`src/rtl/fnd_pkg.sv`:
```
// Shared definitions for the FND scan scheduler.
//   state_t      : scheduler FSM states
//   DIGIT_POS_W  : width of the digit-position index
//   NUM_DIGITS   : digits on the display
//   BCD_W        : width of one BCD nibble
//   lz_suppress(): leading-zero blanking decision for one digit position
package fnd_pkg;

  localparam int DIGIT_POS_W = 2;
  localparam int NUM_DIGITS  = 4;
  localparam int BCD_W       = 4;

  typedef enum logic [1:0] {
    ST_IDLE  = 2'd0,
    ST_BLANK = 2'd1,
    ST_SHOW  = 2'd2
  } state_t;

  // A digit is suppressed when it and every digit to its left are zero.
  // Digit 0 always shows so that a value of zero still displays "0".
  function automatic logic lz_suppress(
    input logic [NUM_DIGITS*BCD_W-1:0] digits,
    input logic [DIGIT_POS_W-1:0]      pos
  );
    logic d3_z, d2_z, d1_z;
    d3_z = (digits[15:12] == 4'd0);
    d2_z = (digits[11:8]  == 4'd0);
    d1_z = (digits[7:4]   == 4'd0);
    case (pos)
      2'd3:    lz_suppress = d3_z;
      2'd2:    lz_suppress = d3_z & d2_z;
      2'd1:    lz_suppress = d3_z & d2_z & d1_z;
      default: lz_suppress = 1'b0;
    endcase
  endfunction

endpackage

```
`src/rtl/fnd_slot_counter.sv`:
```
// Modulo-DIV cycle counter for one digit slot.
//   clk, rst_n  : clock, async active-low reset
//   clear       : synchronous clear to 0 (wins over inc)
//   inc         : advance the count, wrapping DIV-1 -> 0
//   blank_done  : count == BLANK-1 (last blanked cycle of the slot)
//   slot_done   : count == DIV-1   (last cycle of the slot)
module fnd_slot_counter #(
  parameter int unsigned DIV   = 100_000,
  parameter int unsigned BLANK = 1_000
) (
  input  logic clk,
  input  logic rst_n,
  input  logic clear,
  input  logic inc,
  output logic blank_done,
  output logic slot_done
);

  localparam int CW = $clog2(DIV);
  localparam logic [CW-1:0] SLOT_LAST  = CW'(DIV - 1);
  localparam logic [CW-1:0] BLANK_LAST = CW'(BLANK - 1);

  logic [CW-1:0] count;

  assign blank_done = (count == BLANK_LAST);
  assign slot_done  = (count == SLOT_LAST);

  // NOTE: sequential state uses non-blocking (<=) so every register samples
  // pre-edge values; blocking here would create order-dependent races.
  always_ff @(posedge clk or negedge rst_n) begin
    if (!rst_n) begin
      count <= '0;
    end else if (clear) begin
      count <= '0;
    end else if (inc) begin
      count <= slot_done ? '0 : count + CW'(1);
    end
  end

endmodule

```
`src/rtl/fnd_scan_scheduler.sv`:
```
// Time-multiplexing scan scheduler for a 4-digit FND.
//   i_clk, i_reset    : clock, async active-low reset
//   i_en              : scan enable; 0 parks the scheduler in IDLE
//   i_digits          : four BCD digits, [3:0] = rightmost digit 0
//   i_blinkMask       : per-digit blink enable
//   i_dotMask         : per-digit decimal point
//   i_lzs             : leading-zero suppression enable
//   o_digitPosition   : selected digit, drives the 2-to-4 decoder
//   o_bcd, o_dp       : nibble and DP of the selected digit
//   o_blank           : 1 = segments dark this cycle
//   o_frameStart      : one-cycle pulse as the digit 0 slot begins
// Inputs are captured into shadow registers only at frame boundaries so a
// frame is always drawn from one coherent snapshot.
module fnd_scan_scheduler
  import fnd_pkg::*;
#(
  parameter int unsigned DIV          = 100_000,
  parameter int unsigned BLANK        = 1_000,
  parameter int unsigned BLINK_FRAMES = 125
) (
  input  logic                          i_clk,
  input  logic                          i_reset,
  input  logic                          i_en,
  input  logic [NUM_DIGITS*BCD_W-1:0]   i_digits,
  input  logic [NUM_DIGITS-1:0]         i_blinkMask,
  input  logic [NUM_DIGITS-1:0]         i_dotMask,
  input  logic                          i_lzs,
  output logic [DIGIT_POS_W-1:0]        o_digitPosition,
  output logic [BCD_W-1:0]              o_bcd,
  output logic                          o_dp,
  output logic                          o_blank,
  output logic                          o_frameStart
);

  localparam int FW = (BLINK_FRAMES > 1) ? $clog2(BLINK_FRAMES) : 1;
  localparam logic [FW-1:0] FRAME_LAST = FW'(BLINK_FRAMES - 1);

  state_t                        state, state_n;
  logic [DIGIT_POS_W-1:0]        pos_n;
  logic [NUM_DIGITS*BCD_W-1:0]   sh_digits, sh_digits_n;
  logic [NUM_DIGITS-1:0]         sh_blink, sh_blink_n;
  logic [NUM_DIGITS-1:0]         sh_dot, sh_dot_n;
  logic                          sh_lzs, sh_lzs_n;
  logic [FW-1:0]                 frame_cnt, frame_cnt_n;
  logic                          phase, phase_n;
  logic                          load, frame_tick;
  logic                          blank_done, slot_done;
  logic [BCD_W-1:0]              bcd_n;
  logic                          dp_n, blank_n;

  // The counter is held at 0 in IDLE and whenever the scheduler drops to IDLE.
  fnd_slot_counter #(
    .DIV   (DIV),
    .BLANK (BLANK)
  ) u_slot_counter (
    .clk        (i_clk),
    .rst_n      (i_reset),
    .clear      ((state == ST_IDLE) || (state_n == ST_IDLE)),
    .inc        (1'b1),
    .blank_done (blank_done),
    .slot_done  (slot_done)
  );

  // NOTE: every signal driven here gets a default first; a missed branch
  // would otherwise infer a latch.
  always_comb begin
    state_n    = state;
    pos_n      = o_digitPosition;
    load       = 1'b0;
    frame_tick = 1'b0;

    // Disable has priority, so a falling i_en on a slot wrap neither reloads
    // the shadows nor pulses o_frameStart.
    if (!i_en) begin
      state_n = ST_IDLE;
      pos_n   = '0;
    end else begin
      case (state)
        ST_IDLE: begin
          state_n = ST_BLANK;
          pos_n   = '0;
          load    = 1'b1;
        end
        ST_BLANK: begin
          if (blank_done) state_n = ST_SHOW;
        end
        ST_SHOW: begin
          if (slot_done) begin
            state_n = ST_BLANK;
            pos_n   = o_digitPosition + 2'd1;
            if (o_digitPosition == 2'd3) begin
              load       = 1'b1;
              frame_tick = 1'b1;
            end
          end
        end
        default: begin
          state_n = ST_IDLE;
          pos_n   = '0;
        end
      endcase
    end

    sh_digits_n = load ? i_digits    : sh_digits;
    sh_blink_n  = load ? i_blinkMask : sh_blink;
    sh_dot_n    = load ? i_dotMask   : sh_dot;
    sh_lzs_n    = load ? i_lzs       : sh_lzs;

    frame_cnt_n = frame_cnt;
    phase_n     = phase;
    if (frame_tick) begin
      if (frame_cnt == FRAME_LAST) begin
        frame_cnt_n = '0;
        phase_n     = ~phase;
      end else begin
        frame_cnt_n = frame_cnt + FW'(1);
      end
    end

    // Outputs are computed from next-state values so the registered outputs
    // line up with the registered position on the same edge.
    bcd_n   = sh_digits_n[{pos_n, 2'b00} +: BCD_W];
    dp_n    = sh_dot_n[pos_n];
    blank_n = (state_n != ST_SHOW)
            | (sh_blink_n[pos_n] & phase_n)
            | (sh_lzs_n & lz_suppress(sh_digits_n, pos_n));
  end

  always_ff @(posedge i_clk or negedge i_reset) begin
    if (!i_reset) begin
      state           <= ST_IDLE;
      o_digitPosition <= '0;
      sh_digits       <= '0;
      sh_blink        <= '0;
      sh_dot          <= '0;
      sh_lzs          <= 1'b0;
      frame_cnt       <= '0;
      phase           <= 1'b0;
      o_bcd           <= '0;
      o_dp            <= 1'b0;
      o_blank         <= 1'b1;
      o_frameStart    <= 1'b0;
    end else begin
      state           <= state_n;
      o_digitPosition <= pos_n;
      sh_digits       <= sh_digits_n;
      sh_blink        <= sh_blink_n;
      sh_dot          <= sh_dot_n;
      sh_lzs          <= sh_lzs_n;
      frame_cnt       <= frame_cnt_n;
      phase           <= phase_n;
      o_bcd           <= bcd_n;
      o_dp            <= dp_n;
      o_blank         <= blank_n;
      o_frameStart    <= load;
    end
  end

endmodule

```
`config.mk`:
```
export PLATFORM = asap7
export DESIGN_NAME = fnd_scan_scheduler
export DESIGN_NICKNAME = d
export VERILOG_FILES = /design/src/rtl/fnd_pkg.sv /design/src/rtl/fnd_slot_counter.sv /design/src/rtl/fnd_scan_scheduler.sv
export SDC_FILE = /design/constraint.sdc
export NUM_CORES = 1
export LEC_CHECK = 0
export BUFFER_PORTS_ARGS = -buffer_cell BUFx3_ASAP7_75t_R
export CAP_MARGIN = 0
export CORE_AREA = 1 1 12.5 12.7
export CORNER = TC
export DETAILED_ROUTE_END_ITERATION = 10
export DIE_AREA = 0 0 13.5 13.7
export REMOVE_ABC_BUFFERS = 1
export SKIP_LAST_GASP = 1
export SYNTH_ARGS = -nofsm -noshare
export SYNTH_HDL_FRONTEND = slang
export SYNTH_SLANG_ARGS = --single-unit
```
`constraint.sdc`:
```
# times in ps, capacitances in fF
create_clock -name i_clk -period 410 [get_ports i_clk]
set_clock_uncertainty 20 [all_clocks]
set_input_delay 82 -clock i_clk [delete_from_list [all_inputs] [get_ports i_clk]]
set_output_delay 82 -clock i_clk [all_outputs]
set_load 2 [all_outputs]
```
* After elaboration in Yosys (flattened, before gate mapping)
Index checks and enable logic that the tools add are counted.
Cells by class: add/sub/neg operators 3, $lt $le $gt $ge 1, equality and inequality tests 10, shift operators 1, multiplexer cells 27, bitwise logic cells 7, reduce and logical (&&, ||, !) cells 6
Operator list (number):
- 17-bit two-way mux | 2
- 17-bit by 1-bit adder with 17-bit output, second input constant | 1
- 17-bit by 10-bit equality test with 1-bit output, second input constant | 1
- 17-bit equality test, second input constant | 1
- 16-bit two-way mux | 1
- 16-bit by 5-bit variable part select with 4-bit output | 1
- 4-bit logical NOT | 3
- 1-bit two-way mux | 10
- 2-bit two-way mux | 5
- 2-bit equality test, second input constant | 4
- 4-bit two-way mux | 2
- 7-bit by 1-bit adder with 7-bit output, second input constant | 1
- 7-bit equality test, second input constant | 1
- 7-bit two-way mux | 1
- 2-bit case mux with 3 select lines | 1
- 1-bit bitwise AND | 4
- 1-bit binary-select mux with 2-bit select | 2
- 2-bit by 1-bit equality test with 1-bit output, second input constant | 2
- 2-bit logical NOT | 2
- 2-bit case mux with 2 select lines | 1
- 2-bit by 3-bit < comparator with 1-bit output, second input constant | 1
- 1-bit case mux with 3 select lines | 1
- 2-bit by 1-bit adder with 2-bit output, second input constant | 1
- 2-bit inequality test, second input constant | 1
- other kinds (4) | 5
Storage, ports and cells: register bits after elaboration 61

* Depth between registers and ports, before layout
Gate-level depths: netlist (run 1).
depth in word-level cells 12, gate-level depth with buffers 11, mapped depth without buffers 10

* Hierarchy
From an unflattened synthesis (run 1), not the netlist that was laid out.
Unflattened totals: cells, all modules 335, area, all modules 49.616 sq um
Modules (own cells, without submodules):
- fnd_scan_scheduler | times used 1, cells an instance 228, area an instance 34.394 sq um, sequential area each 16.680 sq um
- fnd_slot_counter | times used 1, cells an instance 107, area an instance 15.222 sq um, sequential area each 6.444 sq um

* Worst setup path before layout (run 1)
Ideal clock, no wire load.
path type flip-flop to flip-flop, start register u_slot_counter.count[0], end register o_blank, arrival 414.4 ps, required time 368.8 ps, path slack -45.6 ps, cell stages (with the launch flop) 12, buffers on the path 1, period minus slack after synthesis 455.6 ps, path through DFFASRHQNx1 OR5x1 OR5x1 OR4x1 OA21x2 NAND2x2 INVx1 BUFx3 AOI211x1 AO21x1 AO31x2 AO221x1
Between the ends: elaborated cells on any way between the ends 34, classes of those cells 6 x eq/ne; 19 x mux; 6 x bitwise; 3 x reduce/logical
RTL lines:
- from (decl) | line fnd_slot_counter.sv:23 | logic [CW-1:0] count;
- from (signal assigned) | line fnd_slot_counter.sv:36 | count <= slot_done ? '0 : count + CW'(1);
- 17-bit equality test (*) | line fnd_slot_counter.sv:26 | assign slot_done = (count == SLOT_LAST);
- 2-bit two-way mux (*) | line fnd_scan_scheduler.sv:88 | if (slot_done) begin
- 2-bit case mux with 2 select lines (*) | line fnd_scan_scheduler.sv:78 | case (state)
- 2-bit two-way mux (*) | line fnd_scan_scheduler.sv:74 | if (!i_en) begin
- named net pos_n[0] | line fnd_scan_scheduler.sv:39 | logic [DIGIT_POS_W-1:0] pos_n;
- 1-bit binary-select mux with 2-bit select | line fnd_scan_scheduler.sv:125 | | (sh_blink_n[pos_n] & phase_n)
- 1-bit two-way mux (implied by the code) | line fnd_scan_scheduler.sv:125
- 1-bit bitwise AND | line fnd_scan_scheduler.sv:125
- 1-bit OR | line fnd_scan_scheduler.sv:125
- 1-bit OR (*) | line fnd_scan_scheduler.sv:126 | | (sh_lzs_n & lz_suppress(sh_digits_n, pos_n));
- named net blank_n | line fnd_scan_scheduler.sv:49 | logic dp_n, blank_n;
- to (signal assigned) | line fnd_scan_scheduler.sv:154 | o_blank <= blank_n;
- to (decl) | line fnd_scan_scheduler.sv:31 | output logic o_blank,
The timed path passes the listed nets; every way through them passes the cells marked *. The select of a mux whose other input is x is not followed. A chain may end at the register's enable or synchronous reset.

* Worst setup path in the final report (run 1)
start register u_slot_counter.count[0], end register o_blank
Between the ends: longest elaborated chain between the ends 11, elaborated cells on any way between the ends 34, classes of those cells 6 x eq/ne; 19 x mux; 6 x bitwise; 3 x reduce/logical
Ends and longest elaborated chain:
- 17-bit equality test | line fnd_slot_counter.sv:26
- 1-bit two-way mux | line fnd_scan_scheduler.sv:88
- 1-bit case mux with 2 select lines | line fnd_scan_scheduler.sv:78
- 1-bit two-way mux | line fnd_scan_scheduler.sv:74
- 16-bit two-way mux | line fnd_scan_scheduler.sv:104 | sh_digits_n = load ? i_digits : sh_digits;
- 4-bit logical NOT (on tied branches) | line fnd_pkg.sv:26, fnd_pkg.sv:27
- 1-bit bitwise AND | line fnd_pkg.sv:31, fnd_pkg.sv:32
- 1-bit bitwise AND | line fnd_pkg.sv:32 | 2'd1: lz_suppress = d3_z & d2_z & d1_z;
- 1-bit case mux with 3 select lines | line fnd_pkg.sv:29 | case (pos)
- 1-bit bitwise AND | line fnd_scan_scheduler.sv:126
- 1-bit OR (*) | line fnd_scan_scheduler.sv:126
- named net blank_n | line fnd_scan_scheduler.sv:49
Marked as above.

==> results.py, run 1 <==
metrics = {
    "status": {
        "status": "complete, no violations",
    },
    "route": {
        "wl_m3_um": 405,
        "drt-initial-drc-count": 49,
        "m4WireLength_um": 58,
        "first_pass_iters": 3,
        "drt-wirelength-per-cell_um": 1.650,
        "vias": 3049,
        "wirelength_um": 850,
        "ant_nets": 0,
        "m2_length_um": 357,
        "viasPerCell": 5.920,
        "drc_errors": 0,
    },
    "power_and_ir_drop": {
        "ir_worst_vdd_mv": 1.829,
        "p_leak_nw": 42.68,
        "powerDensity_nw_per_um2": 6001,
    },
    "clock_network": {
        "cts_tree": "built",
        "cts_buffers": 9,
        "htreeDepth": 3,
        "cts.sinks": 61,
        "ctsLongestPathBuffers": 2,
        "cts.hold.buffers_added": 0,
        "clk_latency_ps": 62,
        "cts.reportedPaths.clkPinSlew_ps": 19,
        "cts_root_buffer": "BUFx4",
    },
    "die": {
        "core_area_sq_um": 132.9,
        "die_area_sq_um": 185.0,
        "io_pins": 37,
        "chipHeight_um": 13.70,
        "initial_core_util_pct": 34.13,
        "chipWidth_um": 13.50,
        "std_cell_rows": 43,
    },
    "yosys": {
        "synth_area_leaders": "DFFASRHQNx1 51%, NAND2x1 6.6%, OA21x2 6.5%, AND3x1 4.8%, AND2x2 2.9%",
        "ys.flop_type": "DFFASRHQNx1",
        "syn_area_per_cell_sq_um": 0.1517,
        "yosysMostFrequentCell": "DFFASRHQNx1",
        "ys_ff_latch": 61,
        "yosys.area.top_type": "DFFASRHQNx1",
        "syn_inst": 299,
        "yosysTopAreaCellShare_pct": 50.98,
        "synth_common_cells": "61 x DFFASRHQNx1, 34 x NAND2x1, 29 x INVx1, 29 x OA21x2, 25 x AND3x1",
        "synthDistinctLibCells": 33,
        "seq_area_frac_synth_pct": 50.98,
        "ys_warn_count": 1,
        "synthArstFlopShare_pct": 100.0,
        "synth_area_sq_um": 45.36,
    },
    "worst_setup_path": {
        "cp_max_fo": 4,
        "r2r_cells": 9,
        "worstReg2RegEnd": "o_blank$_DFF_PN1_",
        "r2r_setup_slack_ps": 6,
        "crit_type": "flop to flop",
        "crit_path_end_kind": "flop",
        "critPathLaunchType": "flop",
        "r2r-start": "u_slot_counter.count[0]$_DFF_PN0_",
        "cp.required_ps": 448,
        "critical_path_arrival_ps": 442,
    },
    "timing": {
        "hold_violations": 0,
        "max_freq_mhz": 2474,
        "tightestPinTransition_ps": 143.6,
        "period_minus_slack_ps": 404.2,
        "finalMaxSlewViolations": 0,
        "fin_ws_ps": 5.785,
        "setup_viol_count_final": 0,
        "slew_headroom_pct": 55.14,
        "rsz0062_at_grt": "true",
        "min_period_over_period_pct": 98.59,
    },
    "global_routing": {
        "grt_pass1_vias": 2917,
        "grt_pass1_wl_mm": 1.410,
        "gr-total-overflow": 0,
        "track_usage_pct": 6.082,
        "grt_max_degree": 43,
    },
    "final_layout": {
        "nets": 452,
        "area_delta_synth_final_pct": 26.26,
        "fillCellCount": 680,
        "n_antenna_cell": 0,
        "stdcell_area_sq_um": 57.27,
        "multiInputGateArea_sq_um": 20.08,
        "drive_gt1_share_pct": 35.66,
        "ff_latch_area_sq_um": 23.12,
    },
    "worst_hold_path": {
        "hold_class": "input pin to async pin",
    },
    "flow_run": {
        "drv_cap": 0,
    },
    "placed_design": {
        "dp_hpwl_um": 637.8,
        "placed_area_sq_um": 55.35,
        "dpl_worst_slack_ps": -5.600,
        "portBuffers": 36,
        "place.gp.congestion": 0.4988,
    },
}
layout by cell type (no fill, tap or decap), drive strengths merged:
cell	Yosys	final
AO32	1	1
NOR2	13	13
AO22	1	1
XOR2	3	3
AND3	25	25
NAND3	1	1
NAND2	36	36
INV	30	30
OA211	2	2
AOI21	5	5
AND2	15	15
NOR3	2	2
DFFASRHQN	61	61
OA31	1	1
AND5	3	3
AO21	9	9
OR5	4	4
XNOR2	8	8
BUF	10	80
OR4	5	5
OR2	11	11
AOI211	2	2
AO221	2	2
OA21	29	29
OAI21	3	3
TIEHI	1	61
AO31	1	1
OR3	11	11
AND4	4	4
cells by family (layout without fill, tap and decap cells):
group	count (synthesis)	after routing	synth area share, %
DFF	61	61	50.98
and+or+nand+nor	130	130	26.55
buffers and inverters	40	110	4.661
other	1	61	0.09643
xor gates and xnor gates	11	11	3.922
AOI/OAI and AO/OA	56	56	13.79
where the power goes:
| group | internal [mW] | switching (mW) | total (mW) | leakage (nW) |
|---|---|---|---|---|
| Clock | 0.0750 | 0.0600 | 0.135 | 2.13 |
| Sequential | 0.145 | 0.00664 | 0.152 | 10.5 |
| Combinational | 0.0280 | 0.0285 | 0.0566 | 30.1 |
timing repair:
action                                  CTS  global route
resized for setup                         1             2
setup buffers                             0             1
endpoints found under the setup margin    3             6
pin swaps                                 3             9
worst max-delay path: stages, from the launching register on:
cell and delay (ps):
DFFASRHQNx1 61, OR5x1 53, OR5x1 63, OR4x1 47, XNOR2x1 30, NAND2x2 19, INVx3 11, AO221x1 30
OA211x2 35, AO221x1 30
cell type report:
type                       instances  area share, %
clock buffer                      16          3.080
inverter                          30          2.368
multi-input combinational        197          35.06
sequential                        61          40.38
tap                               86          4.379
tie                               61          4.659
timing repair buffer              64          10.08
registers in the layout, indices dropped and copies added (netlist names):
| register | cells |
|---|---|
| u_slot_counter.count | 17 |
| sh_digits | 16 |
| frame_cnt | 7 |
| o_bcd | 4 |
| sh_blink | 4 |
| sh_dot | 4 |
| o_digitPosition | 2 |
| state | 2 |
| o_blank | 1 |
| o_dp | 1 |
| o_frameStart | 1 |
| phase | 1 |
| sh_lzs | 1 |
per-layer routing:
metal	vias to the layer above	GRT usage [%]	part of all wire (%)
M3	122	11.25	48
M4	27	2.178	6.8
M7	-	0	0
M5	0	2.735	3.3
M6	0	0	0
M1	1193	-	-
M2	1707	13.93	42
metrics by stage:
| step | hold WS (ps) | setup TNS (ps) | utilization, % | cells | power (mW) |
|---|---|---|---|---|---|
| 6_report | 10.71 | 0 | 43.09 | 515 | 0.3437 |
| 2_1_floorplan | 35.33 | -420.5 | - | 349 | 0.1926 |
| 4_1_cts | 17.26 | 0 | 42.98 | 514 | 0.3465 |
| 3_3_place_gp | 40.29 | -0.5557 | 41.64 | 498 | 0.2121 |
| 3_5_place_dp | 41.84 | -7.410 | 41.64 | 498 | 0.2123 |
| 5_1_grt | 7.972 | -16.20 | 43.09 | 515 | 0.3570 |
worst max path at each step:
stage / start / to / depth (start not counted)
6_report: u_slot_counter.count[0]$_DFF_PN0_ / o_blank$_DFF_PN1_ / 9
2_1_floorplan: u_slot_counter.count[0]$_DFF_PN0_ / o_blank$_DFF_PN1_ / 7
3_3_place_gp: u_slot_counter.count[0]$_DFF_PN0_ / o_blank$_DFF_PN1_ / 9
5_1_grt: u_slot_counter.count[1]$_DFF_PN0_ / o_dp$_DFF_PN0_ / 9
4_1_cts: u_slot_counter.count[4]$_DFF_PN0_ / o_blank$_DFF_PN1_ / 9
3_5_place_dp: u_slot_counter.count[1]$_DFF_PN0_ / o_blank$_DFF_PN1_ / 9
(Power assumes the default switching activity.)
==> run 2: changes to the inputs <==
--- a/config.mk
+++ b/config.mk
@@ -5,12 +5,14 @@
 export SDC_FILE = /design/constraint.sdc
 export NUM_CORES = 1
 export LEC_CHECK = 0
-export BUFFER_PORTS_ARGS = -buffer_cell BUFx3_ASAP7_75t_R
+export BUFFER_PORTS_ARGS = -buffer_cell BUFx2_ASAP7_75t_R
 export CAP_MARGIN = 0
 export CORE_AREA = 1 1 12.5 12.7
 export CORNER = TC
 export DETAILED_ROUTE_END_ITERATION = 10
 export DIE_AREA = 0 0 13.5 13.7
+export MAX_ROUTING_LAYER = M5
+export RECOVER_POWER = 50
 export REMOVE_ABC_BUFFERS = 1
 export SKIP_LAST_GASP = 1
 export SYNTH_ARGS = -nofsm -noshare
==> run 2 against run 1 <==
Sequential cell count did not move. Worst hold slack better by 3.4 ps. Largest power group unchanged. Via count grew 0.79%.
==> results.py, run 2 (synthesized netlist as in run 1, its figures left out) <==
metrics = {
    "die": {
        "chipWidth_um": 13.50,
        "chipHeight_um": 13.70,
        "initial_core_util_pct": 34.13,
        "core_area_sq_um": 132.9,
        "die_area_sq_um": 185.0,
        "io_pins": 37,
        "std_cell_rows": 43,
    },
    "final_layout": {
        "final_cell_mix": "61 x DFFASRHQNx1, 61 x TIEHIx1, 40 x BUFx2",
        "largest_register_ffs": 17,
        "final_core_util_pct": 43.31,
        "regMostFlops": "u_slot_counter.count",
        "drive_gt1_share_pct": 36.61,
        "fillCellCount": 694,
        "area_delta_synth_final_pct": 26.91,
        "top_regs": "u_slot_counter.count: 17 flops, sh_digits: 16 flops, frame_cnt: 7 flops",
        "n_antenna_cell": 0,
        "nets": 460,
        "stdcell_area_sq_um": 57.56,
    },
    "global_routing": {
        "track_usage_pct": 8.121,
        "grt_pass1_wl_mm": 1.446,
        "grt_pass1_vias": 3038,
        "gr-total-overflow": 0,
        "grt_max_degree": 26,
    },
    "placed_design": {
        "dpl_worst_slack_ps": -2.794,
        "portBuffers": 36,
        "placed_area_sq_um": 55.05,
        "dp_hpwl_um": 669.2,
        "place.gp.congestion": 0.5382,
    },
    "clock_network": {
        "cts_tree": "built",
        "htreeDepth": 3,
        "clk_latency_ps": 63,
        "cts.sinks": 61,
        "ctsLongestPathBuffers": 2,
        "cts_buffers": 9,
        "cts_root_buffer": "BUFx4",
        "cts.reportedPaths.clkPinSlew_ps": 21,
    },
    "timing": {
        "rsz0062_at_grt": "true",
        "period_minus_slack_ps": 409.8,
        "whs_ps": 14.11,
        "finalMaxSlewViolations": 0,
        "tightestPinTransition_ps": 116.8,
        "fin_tns_setup_ps": 0,
        "min_period_over_period_pct": 99.95,
        "hold_violations": 0,
        "slew_headroom_pct": 63.49,
        "max_freq_mhz": 2440,
        "fin_ws_ps": 0.1925,
        "setup_viol_count_final": 0,
    },
    "power_and_ir_drop": {
        "p_leak_nw": 42.53,
        "powerDensity_nw_per_um2": 6048,
        "ir_worst_vdd_mv": 1.646,
    },
    "route": {
        "drt-wirelength-per-cell_um": 1.692,
        "ant_nets": 0,
        "first_pass_iters": 2,
        "viasPerCell": 5.876,
        "wirelength_um": 885,
        "drc_errors": 0,
        "vias": 3073,
        "drt-initial-drc-count": 83,
    },
    "worst_hold_path": {
        "hold_class": "input pin to async pin",
    },
    "status": {
        "status": "complete, no violations",
    },
    "flow_run": {
        "drv_cap": 0,
    },
    "worst_setup_path": {
        "r2r_setup_slack_ps": 0.2,
        "crit_path_end_kind": "flop",
        "r2r-start": "u_slot_counter.count[0]$_DFF_PN0_",
        "critical_path_arrival_ps": 434,
        "worstReg2RegEnd": "o_blank$_DFF_PN1_",
        "cp.required_ps": 434,
        "critPathLaunchType": "flop",
        "crit_type": "flop to flop",
        "cp_max_fo": 6,
        "r2r_cells": 9,
    },
}
## run 2: cell types whose count changed in the layout (fill, tap and decap cells not counted)
cell and delta:
BUFx10 +1, BUFx2 +36, BUFx3 -33, BUFx4f +2, BUFx6f +1, BUFx8 -1, INVx1 +1, INVx2 -1
INVx3 +1, INVx4 +1
## run 2: metrics by stage
step | power, mW | std cells
floorplan | 0.1926 | 349
global placement | 0.2110 | 500
detailed placement | 0.2111 | 500
CTS | 0.3495 | 518
global route | 0.3611 | 523
finish | 0.3481 | 523
## run 2: layer usage
| layer | routed length, um | global-route usage (%) | vias to the layer above |
|---|---|---|---|
| M1 | - | - | 1209 |
| M4 | 50 | 1.720 | 31 |
| M5 | 25 | 2.514 | 0 |
| M7 | 0 | - | - |
| M3 | 436 | 12.18 | 95 |
| M2 | 372 | 14.19 | 1738 |
| M6 | 0 | - | 0 |
## run 2: what timing repair did
action	CTS	global route
setup buffers	2	5
hold buffers	0	0
pin swaps	2	2
setup endpoints to repair	7	8
hold endpoints to repair	0	0
gates cloned	0	0
resized for setup	0	2
## run 2: how the worst max path moves through the flow
stage	startpoint	endpoint	slack, ps	depth (start not counted)
2_1_floorplan	u_slot_counter.count[0]$_DFF_PN0_	o_blank$_DFF_PN1_	-82	7
3_3_place_gp	u_slot_counter.count[2]$_DFF_PN0_	o_bcd[0]$_DFF_PN0_	-0.8	10
3_5_place_dp	u_slot_counter.count[0]$_DFF_PN0_	o_bcd[0]$_DFF_PN0_	-3	10
4_1_cts	u_slot_counter.count[0]$_DFF_PN0_	frame_cnt[5]$_DFFE_PN0P_	2	9
5_1_grt	u_slot_counter.count[2]$_DFF_PN0_	o_blank$_DFF_PN1_	-7	9
6_report	u_slot_counter.count[0]$_DFF_PN0_	o_blank$_DFF_PN1_	0.2	9
## run 2: critical path, cell delays in order (launching register included)
cell	delay, ps
DFFASRHQNx1	62
OR5x1	53
OR5x1	56
BUFx3	27
OA31x2	35
BUFx6f	26
OR5x1	47
INVx1	11
OA211x2	26
AO221x1	27
## run 2: cell type report
type                            instances  area (sq um)  share of cell area, %
Clock buffer                           14         1.648                  2.862
Clock inverter                          2        0.1604                 0.2786
Inverter                               30         1.341                  2.330
Multi-Input combinational cell        197         20.08                  34.88
Sequential cell                        61         23.12                  40.17
Tap cell                               86         2.508                  4.357
Tie cell                               61         2.668                  4.635
Timing Repair Buffer                   72         6.036                  10.49
## run 2: report_power, final
part,switching (mW),internal (mW),leakage (nW),total (mW)
registers,0.00664,0.145,10.5,0.152
clock network,0.0650,0.0745,2.24,0.140
logic,0.0291,0.0276,29.8,0.0567
==> run 3: changes to the inputs <==
--- a/config.mk
+++ b/config.mk
@@ -7,11 +7,14 @@
 export LEC_CHECK = 0
 export BUFFER_PORTS_ARGS = -buffer_cell BUFx2_ASAP7_75t_R
 export CAP_MARGIN = 0
+export CELL_PAD_IN_SITES_DETAIL_PLACEMENT = 1
+export CELL_PAD_IN_SITES_GLOBAL_PLACEMENT = 2
 export CORE_AREA = 1 1 12.5 12.7
 export CORNER = TC
 export DETAILED_ROUTE_END_ITERATION = 10
 export DIE_AREA = 0 0 13.5 13.7
 export MAX_ROUTING_LAYER = M5
+export PLACE_DENSITY_LB_ADDON = 0.1
 export RECOVER_POWER = 50
 export REMOVE_ABC_BUFFERS = 1
 export SKIP_LAST_GASP = 1
==> constraint.sdc (replaced) <==
# times in ps, capacitances in fF
create_clock -name i_clk -period 410 [get_ports i_clk]
set_clock_uncertainty 20 [all_clocks]
set_input_delay 41 -clock i_clk [delete_from_list [all_inputs] [get_ports i_clk]]
set_output_delay 41 -clock i_clk [all_outputs]
set_load 2 [all_outputs]
==> run 3 against run 2 <==
Sequential cell count unchanged. Utilization is 3.0 points higher. Global-route usage increased by 0.67 points. Cell area grew 6.9%. Final cell count increased by 11%. Maximum frequency is 0.47% higher. First-iteration DRC count grew 12%. Worst setup slack improved by 1.9 ps. Register-to-register slack better by 2 ps. Clock-buffer cell count rose by 2. Worst hold slack improved by 0.32 ps. Non-clock buffer count is 55 higher.
==> results.py, run 3 (synthesized netlist as in run 1, its figures left out) <==
metrics = {
    "power_and_ir_drop": {
        "p_clk_share_pct": 38.6,
        "netSwitchingPower_mw": 0.09899,
        "powerDensity_nw_per_um2": 5734,
        "power_mw": 0.3530,
        "ir_worst_vdd_mv": 1.868,
        "p_leak_nw": 46.41,
        "internal_power_mw": 0.2540,
        "p_comb_share_pct": 18.5,
        "p_sw_share_pct": 28.04,
        "pwr-share-seq_pct": 43.0,
    },
    "worst_setup_path": {
        "critical_path_arrival_ps": 444,
        "r2r_setup_slack_ps": 2,
        "critPathLaunchType": "flop",
        "crit_type": "flop to flop",
        "r2r_cells": 9,
        "worstReg2RegEnd": "o_blank$_DFF_PN1_",
        "crit_path_end_kind": "flop",
        "cp_max_fo": 4,
        "cp.required_ps": 446,
        "r2r-start": "u_slot_counter.count[4]$_DFF_PN0_",
    },
    "final_layout": {
        "drive_gt1_share_pct": 44.11,
        "stdcell_count": 578,
        "layout_commonest_cell": "BUFx2",
        "top_regs": "u_slot_counter.count: 17 flops, sh_digits: 16 flops, frame_cnt: 7 flops",
        "final_cell_mix": "96 x BUFx2, 61 x DFFASRHQNx1, 61 x TIEHIx1",
        "n_antenna_cell": 0,
        "stdcell_area_sq_um": 61.56,
        "largest_register_ffs": 17,
        "area_delta_synth_final_pct": 35.71,
        "regMostFlops": "u_slot_counter.count",
        "nets": 515,
    },
    "worst_hold_path": {
        "hold_class": "input pin to flop",
        "hp-start": "i_lzs",
        "whs_path_depth": 4,
        "hold_path_end": "sh_lzs$_DFF_PN0_",
    },
    "timing": {
        "max_freq_mhz": 2452,
        "finalMaxSlewViolations": 0,
        "tightestPinTransition_ps": 156.0,
        "period_minus_slack_ps": 407.9,
        "rsz0062_at_grt": "true",
        "setup_viol_count_final": 0,
        "hold_violations": 0,
        "min_period_over_period_pct": 99.48,
        "slew_headroom_pct": 51.25,
    },
    "global_routing": {
        "gr-total-overflow": 0,
        "grt_use_m4_pct": 1.873,
        "track_usage_pct": 8.787,
        "grt_pass1_wl_mm": 1.554,
        "grt_max_degree": 33,
        "grt_util_m2_pct": 14.19,
        "grt_pass1_vias": 3299,
        "use_m3_pct": 13.95,
        "gr-max-usage-layer": "M2",
    },
    "die": {
        "chipHeight_um": 13.70,
        "io_pins": 37,
        "initial_core_util_pct": 34.13,
        "std_cell_rows": 43,
        "chipWidth_um": 13.50,
        "die_area_sq_um": 185.0,
        "core_area_sq_um": 132.9,
    },
    "route": {
        "m2_length_um": 387,
        "wl_m3_um": 505,
        "m4WireLength_um": 42,
        "drt-initial-drc-count": 93,
        "vias": 3303,
        "drc_errors": 0,
        "first_pass_iters": 4,
        "viasPerCell": 5.715,
        "drt-wirelength-per-cell_um": 1.673,
        "ant_nets": 0,
        "wirelength_um": 967,
    },
    "clock_network": {
        "cts.reportedPaths.clkPinSlew_ps": 20,
        "cts.sinks": 61,
        "cts_tree": "built",
        "cts_root_buffer": "BUFx4",
        "htreeDepth": 3,
        "ctsLongestPathBuffers": 2,
        "clk_latency_ps": 62,
        "cts_buffers": 9,
    },
    "placed_design": {
        "place_inst": 498,
        "dp_hpwl_um": 709.3,
        "place.gp.congestion": 0.5294,
        "portBuffers": 36,
        "placed_area_sq_um": 54.88,
    },
    "status": {
        "status": "complete, no violations",
    },
    "flow_run": {
        "drv_cap": 0,
    },
}
run 3: routing by layer:
layer | part of all wire, % | vias up
M6 | 0 | 0
M2 | 40 | 1853
M4 | 4.3 | 35
M5 | 3.3 | 0
M7 | 0 | -
M3 | 52 | 96
M1 | - | 1319
run 3: how the worst max path moves through the flow:
stage	from	endpoint	slack, ps	cells after the start
after floorplan	u_slot_counter.count[0]$_DFF_PN0_	o_blank$_DFF_PN1_	-82	7
after global placement	u_slot_counter.count[0]$_DFF_PN0_	o_blank$_DFF_PN1_	-2	9
after detailed placement	u_slot_counter.count[0]$_DFF_PN0_	o_blank$_DFF_PN1_	-10	9
after CTS	u_slot_counter.count[0]$_DFF_PN0_	o_blank$_DFF_PN1_	0.2	9
after global routing	u_slot_counter.count[4]$_DFF_PN0_	o_blank$_DFF_PN1_	-10	11
final	u_slot_counter.count[4]$_DFF_PN0_	o_blank$_DFF_PN1_	2	9
run 3: cell type report:
cell class              count  area (sq um)
repair buffers            127         10.00
fillers                   889         71.35
clock buffers              16         1.764
flip-flops and latches     61         23.12
inverters                  30         1.356
well taps                  86         2.508
multi-input cells         197         20.14
tie cells                  61         2.668
run 3: power by group through the flow:
stage | registers, mW | logic, mW | clock network [mW]
floorplan | 0.155 | 0.0376 | 0
global placement | 0.155 | 0.0553 | 0
detailed placement | 0.155 | 0.0555 | 0
CTS | 0.152 | 0.0637 | 0.140
global route | 0.152 | 0.0691 | 0.146
finish | 0.152 | 0.0652 | 0.136
run 3: timing repair:
action | CTS | global route
setup endpoints to repair | 6 | 6
gates resized for setup | 1 | 1
pin swaps | 1 | 10
hold endpoints to repair | 56 | 5
hold buffers | 50 | 5
setup buffers | 1 | 8
run 3: critical path, stage by stage, from the launching register on:
cell and delay (ps):
DFFASRHQNx1 63, OR5x1 54, OR5x1 62, BUFx3 30, NOR2x2 12, AND3x1 29, AND4x1 38, XNOR2x2 43
AO31x2 21, AO221x1 29
run 3: per-stage QoR:
step           setup slack [ps]  TNS [ps]  hold WS (ps)  util [%]
2_1_floorplan            -82.49    -420.5        -5.668         -
3_3_place_gp             -2.491    -2.491         40.42     41.29
3_5_place_dp             -9.593    -12.02         41.20     41.29
4_1_cts                  0.1690         0       0.06564     45.44
5_1_grt                  -9.874    -24.55         9.967     46.31
6_report                  2.120         0         14.43     46.31
